===== src/rtl/sr_drv_pkg.sv =====
// Shared types and constants for the SR latch driver.
package sr_drv_pkg;

  typedef enum logic [2:0] {
    IDLE,
    SETUP,
    PULSE,
    HOLD,
    CHECK
  } state_t;

  localparam logic [1:0] ERR_OK        = 2'b00;
  localparam logic [1:0] ERR_ILLEGAL   = 2'b01;
  localparam logic [1:0] ERR_MISMATCH  = 2'b10;
  localparam logic [1:0] ERR_FORBIDDEN = 2'b11;

  // Two cycles to clear the synchronizer, one more to sample it.
  localparam logic [3:0] CHECK_CYC = 4'd3;

  // Classify the synchronized latch feedback against the value the command should have left.
  function automatic logic [1:0] readback_err(input logic q, input logic qbar, input logic expect_q);
    if (q == qbar) begin
      return ERR_FORBIDDEN;
    end else if (q != expect_q) begin
      return ERR_MISMATCH;
    end else begin
      return ERR_OK;
    end
  endfunction

endpackage


===== src/rtl/sr_latch_driver_sync2.sv =====
// Two-flop synchronizer for the asynchronous latch feedback.
module sync2 #(
  parameter int WIDTH = 2
) (
  input  logic             clk,
  input  logic             rst_n,
  input  logic [WIDTH-1:0] d,
  output logic [WIDTH-1:0] q
);

  logic [WIDTH-1:0] meta;

  // Double-register the feedback so downstream logic sees a settled level.
  always_ff @(posedge clk or negedge rst_n) begin
    if (!rst_n) begin
      meta <= '0;
      q    <= '0;
    end else begin
      meta <= d;
      q    <= meta;
    end
  end

endmodule


===== src/rtl/sr_latch_driver.sv =====
// Sequences set/reset commands onto a gated SR latch with setup/pulse/hold timing
// and verifies the latch state through a synchronized readback.
module sr_latch_driver
  import sr_drv_pkg::*;
#(
  parameter int SETUP_CYC = 1,
  parameter int PULSE_W   = 2,
  parameter int HOLD_CYC  = 1
) (
  input  logic       clk,
  input  logic       rst_n,
  input  logic       req_valid,
  output logic       req_ready,
  input  logic       set_req,
  input  logic       rst_req,
  output logic       s,
  output logic       r,
  output logic       en,
  input  logic       q_fb,
  input  logic       qbar_fb,
  output logic       done,
  output logic [1:0] err
);

  localparam logic [3:0] SETUP_LD = 4'(SETUP_CYC - 1);
  localparam logic [3:0] PULSE_LD = 4'(PULSE_W - 1);
  localparam logic [3:0] HOLD_LD  = 4'(HOLD_CYC - 1);

  state_t     state, state_n;
  logic [3:0] cnt, cnt_n;
  logic       s_n, r_n, en_n, done_n;
  logic [1:0] err_n;
  logic       cmd_set, cmd_set_n;
  logic       q_sync, qbar_sync;

  sync2 #(.WIDTH(2)) u_sync (
    .clk   (clk),
    .rst_n (rst_n),
    .d     ({q_fb, qbar_fb}),
    .q     ({q_sync, qbar_sync})
  );

  assign req_ready = (state == IDLE);

  // Register state, timer, command memory and all latch-facing outputs.
  always_ff @(posedge clk or negedge rst_n) begin
    if (!rst_n) begin
      state   <= IDLE;
      cnt     <= '0;
      s       <= 1'b0;
      r       <= 1'b0;
      en      <= 1'b0;
      done    <= 1'b0;
      err     <= ERR_OK;
      cmd_set <= 1'b0;
    end else begin
      state   <= state_n;
      cnt     <= cnt_n;
      s       <= s_n;
      r       <= r_n;
      en      <= en_n;
      done    <= done_n;
      err     <= err_n;
      cmd_set <= cmd_set_n;
    end
  end

  // Next-state and next-output logic; s/r only ever load complementary command bits.
  always_comb begin
    state_n   = state;
    cnt_n     = cnt;
    s_n       = s;
    r_n       = r;
    en_n      = en;
    done_n    = 1'b0;
    err_n     = ERR_OK;
    cmd_set_n = cmd_set;
    case (state)
      IDLE: begin
        s_n  = 1'b0;
        r_n  = 1'b0;
        en_n = 1'b0;
        if (req_valid) begin
          if (set_req && rst_req) begin
            done_n = 1'b1;
            err_n  = ERR_ILLEGAL;
          end else if (!set_req && !rst_req) begin
            done_n = 1'b1;
          end else begin
            state_n   = SETUP;
            cnt_n     = SETUP_LD;
            s_n       = set_req;
            r_n       = rst_req;
            cmd_set_n = set_req;
          end
        end
      end
      SETUP: begin
        if (cnt == 4'd0) begin
          state_n = PULSE;
          cnt_n   = PULSE_LD;
          en_n    = 1'b1;
        end else begin
          cnt_n = cnt - 4'd1;
        end
      end
      PULSE: begin
        if (cnt == 4'd0) begin
          state_n = HOLD;
          cnt_n   = HOLD_LD;
          en_n    = 1'b0;
        end else begin
          cnt_n = cnt - 4'd1;
        end
      end
      HOLD: begin
        if (cnt == 4'd0) begin
          state_n = CHECK;
          cnt_n   = CHECK_CYC - 4'd1;
          s_n     = 1'b0;
          r_n     = 1'b0;
        end else begin
          cnt_n = cnt - 4'd1;
        end
      end
      CHECK: begin
        if (cnt == 4'd0) begin
          state_n = IDLE;
          cnt_n   = 4'd0;
          done_n  = 1'b1;
          err_n   = readback_err(q_sync, qbar_sync, cmd_set);
        end else begin
          cnt_n = cnt - 4'd1;
        end
      end
      default: begin
        state_n = IDLE;
        cnt_n   = 4'd0;
        s_n     = 1'b0;
        r_n     = 1'b0;
        en_n    = 1'b0;
      end
    endcase
  end

endmodule


===== config.mk =====
export PLATFORM = asap7
export DESIGN_NAME = sr_latch_driver
export DESIGN_NICKNAME = d
export VERILOG_FILES = /design/src/rtl/sr_drv_pkg.sv /design/src/rtl/sr_latch_driver_sync2.sv /design/src/rtl/sr_latch_driver.sv
export SDC_FILE = /design/constraint.sdc
export NUM_CORES = 1
export LEC_CHECK = 0
export BUFFER_PORTS_ARGS = -buffer_cell BUFx2_ASAP7_75t_R
export CAP_MARGIN = 20
export CORE_MARGIN = 1
export CORE_UTILIZATION = 50
export CORNER = WC
export CTS_CLUSTER_DIAMETER = 20
export DETAILED_ROUTE_END_ITERATION = 7
export GPL_TIMING_DRIVEN = 0
export PLACE_DENSITY = 0.75
export SLEW_MARGIN = 30
export SYNTH_ARGS = -nofsm -noshare
export SYNTH_HDL_FRONTEND = slang
export SYNTH_SLANG_ARGS = --single-unit

===== constraint.sdc =====
# times in ps, capacitances in fF
create_clock -name clk -period 320 [get_ports clk]
set_input_delay 0 -clock clk [delete_from_list [all_inputs] [get_ports clk]]
set_output_delay 0 -clock clk [all_outputs]
set_load 5 [all_outputs]

* Word level (Yosys, flattened, before mapping)
Index checks and enable logic that the tools add are counted.
Cells by class: $add $sub $neg 1, equality and inequality tests 13, muxes and demuxes 37, bitwise logic cells 4, reductions and logical operators 14
Operators by type and width (count):
- two-way mux 4 bit | 6
- two-way mux 3 bit | 7
- one-hot mux 4 bit (4 select lines) | 1
- one-hot mux 3 bit (5 select lines) | 1
- two-way mux 1 bit | 14
- != test 2 bit, second input constant | 7
- one-hot mux 1 bit (3 select lines) | 3
- AND reduction 7 bit | 1
- equality test 3 x 2 -> 1 bit, second input constant | 2
- two-way mux 2 bit | 3
- AND reduction 3 bit | 2
- zero test 4 bit | 1
- inverter 1 bit | 4
- one-hot mux 2 bit (2 select lines) | 1
- AND reduction 4 bit | 1
- OR reduction 2 bit | 2
- subtractor 4 x 1 -> 4 bit, second input constant | 1
- equality test 3 x 1 -> 1 bit, second input constant | 1
- equality test 3 bit, second input constant | 1
- zero test 3 bit | 1
- OR reduction 3 bit | 1
- logical AND 1 bit | 2
- zero test 1 bit | 2
- one-hot mux 1 bit (2 select lines) | 1
- other kinds (3) | 3
Storage, ports and cells: register bits after elaboration 18, input bits 7, output and inout port bits 7, logic and storage cells 79

* Logic depth before layout (Yosys ltp)
Gate-level depths: netlist of run 1.
word-level depth 6, depth in mapped cells 6, depth with buffers taken out 4

* By module
A second synthesis of run 1 with hierarchy kept.
Unflattened totals: cells, all modules 98, area total of the unflattened synthesis 13.924 µm²
Modules (own cells, without submodules):
- sr_latch_driver | times used 1, cells an instance 89, area an instance 12.072 µm², seq. area each 5.307 µm²
- sync2 | times used 1, cells an instance 9, area an instance 1.852 µm², seq. area each 1.516 µm²

* Least setup slack after synthesis of run 1
No wires, ideal clock.
path kind reg-to-reg, start reg state[0], end reg r, setup time 33.3 ps, data arrival time 322.7 ps, required time 286.7 ps, slack -35.9 ps, cell stages (with the launch flop) 6, buffers on the path 1, period minus slack after synthesis 355.9 ps, cell sequence DFFASRHQNx1 > NAND2x1 > XNOR2x2 > AOI21x1 > AO32x1 > BUFx2
On the way: longest elaborated chain between the ends 4, elaborated cells on any way between the ends 10, those cells by class 5 x eq/ne; 1 x mux; 1 x bitwise; 3 x reduce/logical
Ends and longest elaborated chain:
- from (decl) | line sr_latch_driver.sv:29 | state_t state, state_n;
- from (signal assigned) | line sr_latch_driver.sv:57 | state <= state_n;
- branches (longest 4 deep; another with equality test 3 bit)
- to (signal assigned) | line sr_latch_driver.sv:60 | r <= r_n;
- to (decl) | line sr_latch_driver.sv:17 | output logic r,
Several ways; the timed one is not identified. A chain may end at the register's enable or synchronous reset.

* Worst setup path after layout of run 1
start reg state[0], end reg err[0]
On the way: longest elaborated chain between the ends 2, elaborated cells on any way between the ends 3, those cells by class 1 x eq/ne; 1 x mux; 1 x reduce/logical
Ends and longest elaborated chain:
- equality test 3 bit / zero test 3 bit (equally long branches) | line sr_latch_driver.sv:78 | case (state)
- one-hot mux 2 bit (2 select lines) * | line sr_latch_driver.sv:78
- named net err_n[0] | line sr_latch_driver.sv:32 | logic [1:0] err_n;
- to (signal assigned) | line sr_latch_driver.sv:63 | err <= err_n;
- to (decl) | line sr_latch_driver.sv:22 | output logic [1:0] err
The timed path passes the listed nets; every way through them passes the cells marked *.

==> reports/metrics.csv, run 1 <==
stage,metric,value,unit
routing,drtAntennaViolNets,0,
run_status,status,finished with violations,
cts,htreeDepth,1,
worst_setup_path,r2r-end,err[0],
min_path,min_path_type,input pin to asynchronous set/reset pin,
cells_and_area,finish.utilization,75.32,%
timing,setup_violations,5,
cells_and_area,nNetsFinal,159,
cells_and_area,final_cell_area,18.78,um2
routing,routed_wl,247,um
placement,place_ws,-52.50,ps
timing,fmax,3040,MHz
worst_setup_path,worstPathMaxFanout,6,
synth,synth_area_leaders,"DFFASRHQNx1 (51%), INVx1 (6.2%), AO21x1 (3.9%)",
synth,synth_top_area_share,50.87,%
synth,avgSynthCellArea,0.1458,um2
timing,tightest_slew,116.5,ps
worst_setup_path,required,358,ps
floorplan,initial_core_util,53.80,%
synth,synth-seq-cells,18,
power_and_ir_drop,p_per_area,14080,mW/mm2
cts,clk_latency,67,ps
routing,vias,1004,
cells_and_area,n_antenna_cell,0,
cts,clk_path_buf_depth,2,
run_status,violations,negative setup slack,
worst_setup_path,crit_type,register to register,
power_and_ir_drop,total_power,0.2645,mW
cts,cts_root_buf,BUFx2,
cells_and_area,drive_gt1_share,39.07,%
synth,netlist_instances,92,
timing,hold_viol,0,
floorplan,die_w,7.179,um
worst_setup_path,rrSetupSlack,-9,ps
synth,synth_area,13.41,um2
synth,yosysSeqAreaShare,50.87,%
cts,clock_sinks,18,
power_and_ir_drop,irDropWorstVdd,0.005871,V
worst_setup_path,cp-start-kind,register,
synth,dominantRegCellSynth,DFFASRHQNx1,
worst_setup_path,critPathCaptureType,register,
synth,synth_top_area_cell,DFFASRHQNx1,
routing,drtIter0Drc,12,
routing,viasPerCell,5.369,
placement,post_dp_cell_area,16.39,um2
placement,gp_congestion,0.4751,
cells_and_area,area_growth,40.00,%
worst_setup_path,reg2reg_depth,5,
floorplan,die-area,51.54,um2
run,drv_cap,0,
grt,grt_overflow,0,
synth,synthArstFlopShare,100.0,%
timing,rsz0062_at_grt,yes,
cts,clk_transition_reported_paths,51,ps
worst_setup_path,critical_path_arrival,367,ps
floorplan,rows,18,
cts,tritoncts,built,
synth,synth_cell_type_count,22,
placement,hpwl,167.3,um
power_and_ir_drop,p_leak,184.5,nW
grt,grt_pass1_wl,429,um
routing,drt-pass1-iter-count,2,
placement,io_buffers,13,
worst_setup_path,startpoint,state[0],
timing,finalCriticalPeriod,328.9,ps
timing,clock_skew,7.794,ps
floorplan,ioPinCount,14,
floorplan,core,24.93,um2
routing,remaining_drc_errors,0,
timing,slew_headroom,63.59,%
timing,layout_setup_ws,-8.919,ps
grt,grt_max_degree,19,
floorplan,die_h,7.179,um
cts,cts_made_buffers,3,
timing,slew_viol_final,0,
worst_setup_path,r2r_start,state[0],
grt,grt_pass1_vias,1028,
synth,yosysMostFrequentCell,INVx1,
worst_setup_path,endpoint,err[0],
synth,yosysWarnings,1,
grt,track_usage,6.458,%
timing,period_share,102.8,%
synth,ys_top_cells_by_count,"INVx1 (19), DFFASRHQNx1 (18), AO21x1 (6)",
routing,wl_per_cell,1.321,um
==> where the power goes <==
group	total [mW]	switching, mW	internal (mW)
Sequential	0.0678	0.00715	0.0607
Clock	0.0317	0.0159	0.0157
Combinational	0.165	0.0876	0.0773
Total	0.264	0.111	0.154
==> what timing repair did <==
item / CTS / global route
gates resized for setup: 4 / 2
setup buffers: 12 / 3
hold buffers: 14 / 0
pin swaps: 5 / 1
hold endpoints to repair: 25 / 0
setup endpoints to repair: 10 / 12
==> registers in the layout (all words and copies together), names as in the netlist <==
name,cells
r,1
err,2
done,1
u_sync.q,2
cmd_set,1
cnt,4
u_sync.meta,2
s,1
en,1
state,3
==> placed cells by master, fill, tap and decap left out, types with 3 or more instances in the layout <==
cell | netlist | routed
BUFx2 | 5 | 39
INVx1 | 19 | 19
DFFASRHQNx1 | 18 | 18
TIEHIx1 | 1 | 18
AO21x1 | 6 | 6
BUFx3 | 0 | 5
BUFx6f | 2 | 4
NOR2x1 | 4 | 4
OR3x1 | 4 | 4
AOI21x1 | 4 | 4
XNOR2x2 | 3 | 3
AO32x1 | 3 | 3
NAND2x1 | 4 | 3
OAI21x1 | 3 | 3
==> metal layers <==
layer  routed length (um)  track usage (%)  up-vias
M7                      0                0        -
M6                      0                0        0
M5                      2            1.424        0
M4                     29            2.377        7
M3                    140            14.84       65
M2                     74            12.62      535
M1                      -                -      397
==> worst min-delay path by stage <==
stage	start	to	cells past startpoint
final	rst_n	state[0]	4
after global routing	qbar_fb	u_sync.meta[0]	4
after CTS	rst_req	cmd_set	5
after detailed placement	q_fb	u_sync.meta[1]	1
after global placement	q_fb	u_sync.meta[1]	1
after floorplan	rst_n	cmd_set	0
==> worst max-delay path: stages (launching register included) <==
cell and delay (ps):
DFFASRHQNx1 111, BUFx3 39, AND3x2 49, AND2x4 38, AO32x1 37, BUFx3 25
==> per-stage QoR <==
step | setup TNS [ps] | hold WS [ps] | cells
finish | -22.08 | 4.727 | 187
global route | -77.35 | 2.000 | 187
CTS | -12.19 | 2.310 | 184
detailed placement | -222.0 | 7.094 | 158
global placement | -201.9 | 6.988 | 158
floorplan | -102.2 | -28.25 | 109
==> layout make-up <==
type,instances,area (um2)
fillers,120,6.153
clock buffers,4,0.3937
repair buffers,41,3.178
plain buffers,4,0.4666
flip-flops and latches,18,6.823
inverters,19,0.8311
multi-input cells,47,5.249
well taps,36,1.050
tie cells,18,0.7873
==> logic make-up after synthesis <==
logic type / Yosys count / synth area share, %
buffers and inverters: 26 / 11.09
AO/OA/AOI/OAI: 25 / 21.52
AND/OR/NAND/NOR: 19 / 12.61
flip-flops: 18 / 50.87
XOR/XNOR: 3 / 3.587
other: 1 / 0.3261
Note: power is estimated with default switching activity, not from simulation.
==> inputs of run 2 (changes only) <==
- CORE_UTILIZATION: 50 -> 30
- PLACE_DENSITY: 0.75 -> not set
==> run 2 against run 1 <==
The run still ends with negative setup slack unresolved. Core utilization is 29 points lower. Global-route usage fell by 2.1 points. Routed wire length increased by 1.6%. Sequential share of layout area decreased by 2.4 points. Die area rose by 46%. Total power is 8.1% higher. Clock power barely moved. Sequential power is 0.7% higher. First-iteration DRC count decreased by 8.3%. Final cell count grew 11%. Critical path type unchanged.
==> reports/metrics.csv, run 2 (same netlist as run 1, synthesis figures left out) <==
stage,metric,value,unit,change
placement,gp_congestion,0.4857,,+2.2%
worst_setup_path,crit_type,register to register,,
power_and_ir_drop,irDropWorstVdd,0.003264,V,-44%
min_path,hp-start,qbar_fb,,
cts,htreeDepth,1,,unchanged
floorplan,core,43.04,um2,+73%
grt,track_usage,4.368,%,-2.1 points
worst_setup_path,critical-path-top-delay-family,flip-flops,,
floorplan,rows,24,,+6
cts,clock_sinks,18,,unchanged
placement,post_dp_cell_area,16.74,um2,+2.1%
worst_setup_path,worstPathMaxFanout,6,,unchanged
routing,drtIter0Drc,11,,-1
timing,rsz0062_at_grt,yes,,
power_and_ir_drop,p_leak,205.2,nW,+11%
grt,grt_pass1_vias,1020,,-0.78%
cells_and_area,largest_reg_flops,4,,unchanged
timing,hold_viol,0,,unchanged
worst_setup_path,cpMaxStageDelayCell,DFFASRHQNx1,,
grt,grt_overflow,0,,unchanged
routing,drt-pass1-iter-count,4,,+2
placement,place_ws,-49.09,ps,+3.410 ps
timing,layout_setup_ws,-15.21,ps,-6.293 ps
floorplan,ioPinCount,14,,unchanged
timing,slew_viol_final,0,,unchanged
worst_setup_path,critical_path_arrival,378,ps,+12 ps
cells_and_area,largestRegisters,"cnt: 4 flops, state: 3 flops",,
worst_setup_path,r2r_start,state[0],,
routing,remaining_drc_errors,0,,unchanged
timing,period_share,104.8,%,+2.0 points
timing,fmax,2983,MHz,-1.9%
timing,clock_skew,4.958,ps,-2.836 ps
routing,drtAntennaViolNets,0,,unchanged
run_status,status,finished with violations,,
routing,vias,1040,,+3.6%
cells_and_area,n_antenna_cell,0,,unchanged
floorplan,die_w,8.686,um,+21%
routing,viasPerCell,5.000,,-6.9%
run,drv_cap,0,,unchanged
timing,hold_ws,4.359,ps,-0.3688 ps
routing,routed_wl,251,um,+1.6%
run_status,violations,negative setup slack,,
floorplan,initial_core_util,31.17,%,-23 points
timing,finalCriticalPeriod,335.2,ps,+6.293 ps
timing,slew_headroom,62.41,%,-1.2 points
cells_and_area,final_common_cell,BUFx2,,
cells_and_area,area_growth,49.89,%,
cts,clk_transition_reported_paths,49,ps,-2 ps
worst_setup_path,cp-start-kind,register,,
worst_setup_path,crit_buf_inv,2,,unchanged
cts,tritoncts,built,,
worst_setup_path,critPathCaptureType,register,,
cells_and_area,layout_common_cells,"BUFx2 (45), INVx1 (19), DFFASRHQNx1 (18), TIEHIx1 (18), BUFx6f (7)",,
timing,setup_violations,7,,+2
timing,tightest_slew,120.3,ps,+3.753 ps
worst_setup_path,crit_chain,BUFx3 > AND3x4 > OAI21x1 > BUFx6f > AOI21x1 > AOI211x1,,
cells_and_area,largest_register,cnt,,
grt,grt_max_degree,19,,unchanged
cells_and_area,final_cell_area,20.11,um2,+7.1%
worst_setup_path,startpoint,state[0],,
cells_and_area,finish.utilization,46.71,%,-29 points
placement,io_buffers,13,,unchanged
worst_setup_path,required,363,ps,+5 ps
cells_and_area,fill_cells,235,,+96%
cts,clk_path_buf_depth,2,,unchanged
floorplan,die_h,8.686,um,+21%
cts,clk_latency,66,ps,about the same
power_and_ir_drop,p_per_area,14210,mW/mm2,+0.92%
min_path,min_path_type,input pin to register,,
placement,hpwl,161.7,um,-3.3%
cts,cts_made_buffers,3,,unchanged
worst_setup_path,max_stage_delay,122,ps,+11 ps
cts,cts_root_buf,BUFx2,,
floorplan,die-area,75.45,um2,+46%
cells_and_area,nNetsFinal,168,,+5.7%
cells_and_area,drive_gt1_share,42.50,%,+3.4 points
grt,grt_pass1_wl,424,um,-1.2%
routing,wl_per_cell,1.207,um,-8.6%
==> run 2: final timing paths <==
check / endpoint / slack, ps / cells past startpoint
max: cnt[1] / -15 / 6
min: u_sync.meta[0] / 4 / 4
max reg2reg: cnt[1] / -15 / 6
min reg2reg: u_sync.q[0] / 68 / 1
max in group asynchronous: u_sync.q[1] / 277 / 4
min in group asynchronous: cnt[0] / 6 / 4
==> run 2: stage by stage <==
step / instances / total power [mW] / setup TNS [ps]
finish: 208 / 0.2858 / -60.03
global route: 208 / 0.2975 / -145.1
CTS: 203 / 0.2726 / -61.98
detailed placement: 170 / 0.2100 / -205.1
global placement: 170 / 0.2087 / -208.6
floorplan: 109 / 0.1901 / -102.2
==> run 2: repair_timing <==
action / 4_1_cts / 5_1_grt
pin swaps: 7 / 10
endpoints found under the setup margin: 10 / 11
resized for setup: 7 / 3
hold buffers: 14 / 1
endpoints found under the hold margin: 25 / 1
setup buffers: 17 / 5
gates cloned: 0 / 0
==> run 2: worst min-delay path: cells and delay by family <==
family	cells	cell delay [ps]
buffers and inverters	4	102
==> run 2: power breakdown <==
group	total, mW	switching, mW	leakage, nW	internal (mW)
Combinational	0.186	0.0912	161	0.0943
Clock	0.0318	0.0161	6.13	0.0157
Sequential	0.0683	0.00759	38.6	0.0607
Total	0.286	0.115	205	0.171
==> run 2: final cells by class <==
type | instances | area (um2) | area share (%)
Buffer | 4 | 0.4666 | 2.321
Inverter | 19 | 0.8311 | 4.133
Sequential cell | 18 | 6.823 | 33.94
Clock buffer | 4 | 0.3937 | 1.958
Tie cell | 18 | 0.7873 | 3.916
Tap cell | 48 | 1.400 | 6.962
Timing Repair Buffer | 50 | 4.053 | 20.16
Multi-Input combinational cell | 47 | 5.351 | 26.61
==> run 2: metal layers <==
layer  GRT usage [%]  wire length, um  up-vias
M1                 -                -      415
M2             8.350               90      567
M3             9.591              136       45
M4            0.7023               12       13
M5             2.545               11        0
M6                 0                0        0
M7                 0                0        -
==> inputs of run 3 (changes only) <==
- HOLD_SLACK_MARGIN: not set -> 8.0
==> run 3 against run 2 <==
The flow still finishes with violations (negative setup slack). Core utilization is 0.91 points higher. Clock power is essentially flat. Cell area increased by 2.0%. Clock skew is 0.44 ps higher. Clock-buffer cell count unchanged. Worst setup slack got worse by 1.3 ps. Combinational power hardly changed. Hold slack gained 18 ps. Largest cell class unchanged.
==> reports/metrics.csv, run 3 (same netlist as run 1, synthesis figures left out) <==
stage,metric,value,unit,change
cells_and_area,fill_cells,240,,+2.1%
power_and_ir_drop,irDropWorstVdd,0.003322,V,+1.8%
grt,grt_pass1_wl,428,um,+0.94%
grt,track_usage,4.425,%,+0.057 points
cells_and_area,largestRegisters,"cnt: 4 flops, state: 3 flops",,
power_and_ir_drop,p_int,0.1726,mW,+1.1%
run_status,violations,negative setup slack,,
cts,clk_transition_reported_paths,48,ps,about the same
floorplan,die-area,75.45,um2,unchanged
cts,clock_sinks,18,,unchanged
routing,drtAntennaViolNets,0,,unchanged
routing,routed_wl,261,um,+4.0%
power_and_ir_drop,seq_power_share,23.7,%,-0.2 points
grt,grt_pass1_vias,1035,,+1.5%
placement,hpwl,161.7,um,unchanged
run,drv_cap,0,,unchanged
grt,top_usage_layer,M3,,
timing,slew_headroom,63.80,%,+1.4 points
floorplan,die_w,8.686,um,unchanged
timing,clock_skew,5.398,ps,+0.4398 ps
cells_and_area,final_common_cell,BUFx2,,
grt,m2_usage,8.247,%,-0.10 points
routing,vias,1056,,+1.5%
timing,tightest_slew,115.8,ps,-4.438 ps
routing,remaining_drc_errors,0,,unchanged
cells_and_area,finish.utilization,47.63,%,+0.91 points
cells_and_area,largest_register,cnt,,
timing,layout_setup_ws,-16.46,ps,-1.251 ps
cells_and_area,nNetsFinal,172,,+2.4%
routing,drtIter0Drc,10,,-1
cts,htreeDepth,1,,unchanged
cts,clk_path_buf_depth,2,,unchanged
worst_setup_path,worstPathMaxFanout,6,,unchanged
routing,wl_m4,16,um,+33%
floorplan,rows,24,,unchanged
timing,hold_viol,0,,unchanged
timing,slew_viol_final,0,,unchanged
grt,use_m3,9.925,%,+0.33 points
floorplan,core,43.04,um2,unchanged
cells_and_area,area_growth,52.82,%,
worst_setup_path,cp-start-kind,register,,
grt,m4_usage,0.7023,%,unchanged
worst_setup_path,required,363,ps,about the same
power_and_ir_drop,p_per_area,14080,mW/mm2,-0.91%
placement,io_buffers,13,,unchanged
cells_and_area,layout_common_cells,"BUFx2 (46), INVx1 (19), DFFASRHQNx1 (18), TIEHIx1 (18), BUFx3 (8)",,
cells_and_area,n_antenna_cell,0,,unchanged
timing,rsz0062_at_grt,yes,,
floorplan,ioPinCount,14,,unchanged
cts,tritoncts,built,,
min_path,min_path_type,input pin to register,,
routing,wl_per_cell,1.231,um,+2.0%
cells_and_area,multiInputGateArea,5.409,um2,+1.1%
floorplan,initial_core_util,31.17,%,unchanged
cells_and_area,drive_gt1_share,44.51,%,+2.0 points
power_and_ir_drop,switchingPower,0.1159,mW,+0.90%
cts,clk_latency,66,ps,about the same
timing,period_share,105.1,%,+0.39 points
cells_and_area,final_cell_area,20.50,um2,+2.0%
placement,post_dp_cell_area,16.74,um2,unchanged
floorplan,die_h,8.686,um,unchanged
timing,fmax,2972,MHz,-0.37%
routing,viasPerCell,4.981,,-0.38%
worst_setup_path,crit_type,register to register,,
routing,drt-pass1-iter-count,4,,unchanged
power_and_ir_drop,p_leak,212.4,nW,+3.5%
power_and_ir_drop,p_sw_share,40.14,%,-0.054 points
power_and_ir_drop,pwr-share-comb,65.4,%,+0.4 points
timing,setup_violations,7,,unchanged
routing,wl_m2,89,um,-1.1%
cts,cts_root_buf,BUFx2,,
run_status,status,finished with violations,,
routing,m3WireLength,144,um,+5.9%
worst_setup_path,critPathCaptureType,register,,
placement,gp_congestion,0.4857,,unchanged
cts,cts_made_buffers,3,,unchanged
grt,grt_overflow,0,,unchanged
timing,finalCriticalPeriod,336.5,ps,+1.251 ps
power_and_ir_drop,pwr-share-clk,10.9,%,-0.2 points
worst_setup_path,critical_path_arrival,379,ps,about the same
cells_and_area,largest_reg_flops,4,,unchanged
cells_and_area,regArea,6.823,um2,unchanged
grt,grt_max_degree,19,,unchanged
==> run 3: changes by cell type in the layout (fill, tap and decap cells not counted), sizes merged <==
cell and delta:
BUF +4
==> run 3: path summary, 6_finish.rpt <==
path / startpoint / to / slack [ps] / cells after the start
setup / recovery: state[0] / cnt[1] / -16 / 6
min in group asynchronous: rst_n / cnt[0] / 28 / 5
setup reg to reg: state[0] / cnt[1] / -16 / 6
hold reg to reg: u_sync.meta[0] / u_sync.q[0] / 67 / 1
max in group asynchronous: rst_n / r / 255 / 5
hold / removal: req_valid / cmd_set / 23 / 5
==> run 3: stage by stage <==
stage / setup slack [ps] / hold slack (ps) / instances / total power [mW] / setup TNS [ps]
floorplan: -31.11 / -28.25 / 109 / 0.1901 / -102.2
global placement: -49.14 / 7.286 / 170 / 0.2087 / -208.6
detailed placement: -49.09 / 7.154 / 170 / 0.2100 / -205.1
CTS: -14.63 / 14.07 / 206 / 0.2731 / -61.98
global route: -29.01 / 20.29 / 212 / 0.3003 / -116.8
finish: -16.46 / 22.69 / 212 / 0.2887 / -45.47
==> run 3: area by class of cell <==
cell class | instances | area share, %
buffer | 3 | 1.849
clock buffer | 4 | 1.920
inverter | 19 | 4.054
multi-input combinational | 47 | 26.39
sequential | 18 | 33.29
tap | 48 | 6.828
tie | 18 | 3.841
timing repair buffer | 55 | 21.83
==> run 3: worst max-delay path, cell delays in order (launching register included) <==
cell	delay (ps)
DFFASRHQNx1	123
BUFx3	45
AND3x4	40
OAI21x1	27
BUFx6f	41
AOI21x1	14
AOI211x1	22
==> run 3: metal layers <==
metal | up-vias | share of wire (%)
M7 | - | 0
M6 | 0 | 0
M5 | 0 | 4.2
M4 | 13 | 6.1
M3 | 57 | 55
M2 | 563 | 34
M1 | 423 | -
==> run 3: power groups by stage <==
stage / combinational [mW] / sequential, mW / clock, mW
2_1_floorplan: 0.117 / 0.0733 / 0
3_3_place_gp: 0.134 / 0.0746 / 0
3_5_place_dp: 0.135 / 0.0748 / 0
4_1_cts: 0.172 / 0.0685 / 0.0326
5_1_grt: 0.198 / 0.0691 / 0.0335
6_report: 0.189 / 0.0684 / 0.0316
==> run 3: timing repair <==
item,4_1_cts,5_1_grt
hold buffers,17,2
resized for setup,7,8
pin swaps,7,11
setup endpoints to repair,10,11
endpoints found under the hold margin,25,2
setup buffers,17,6
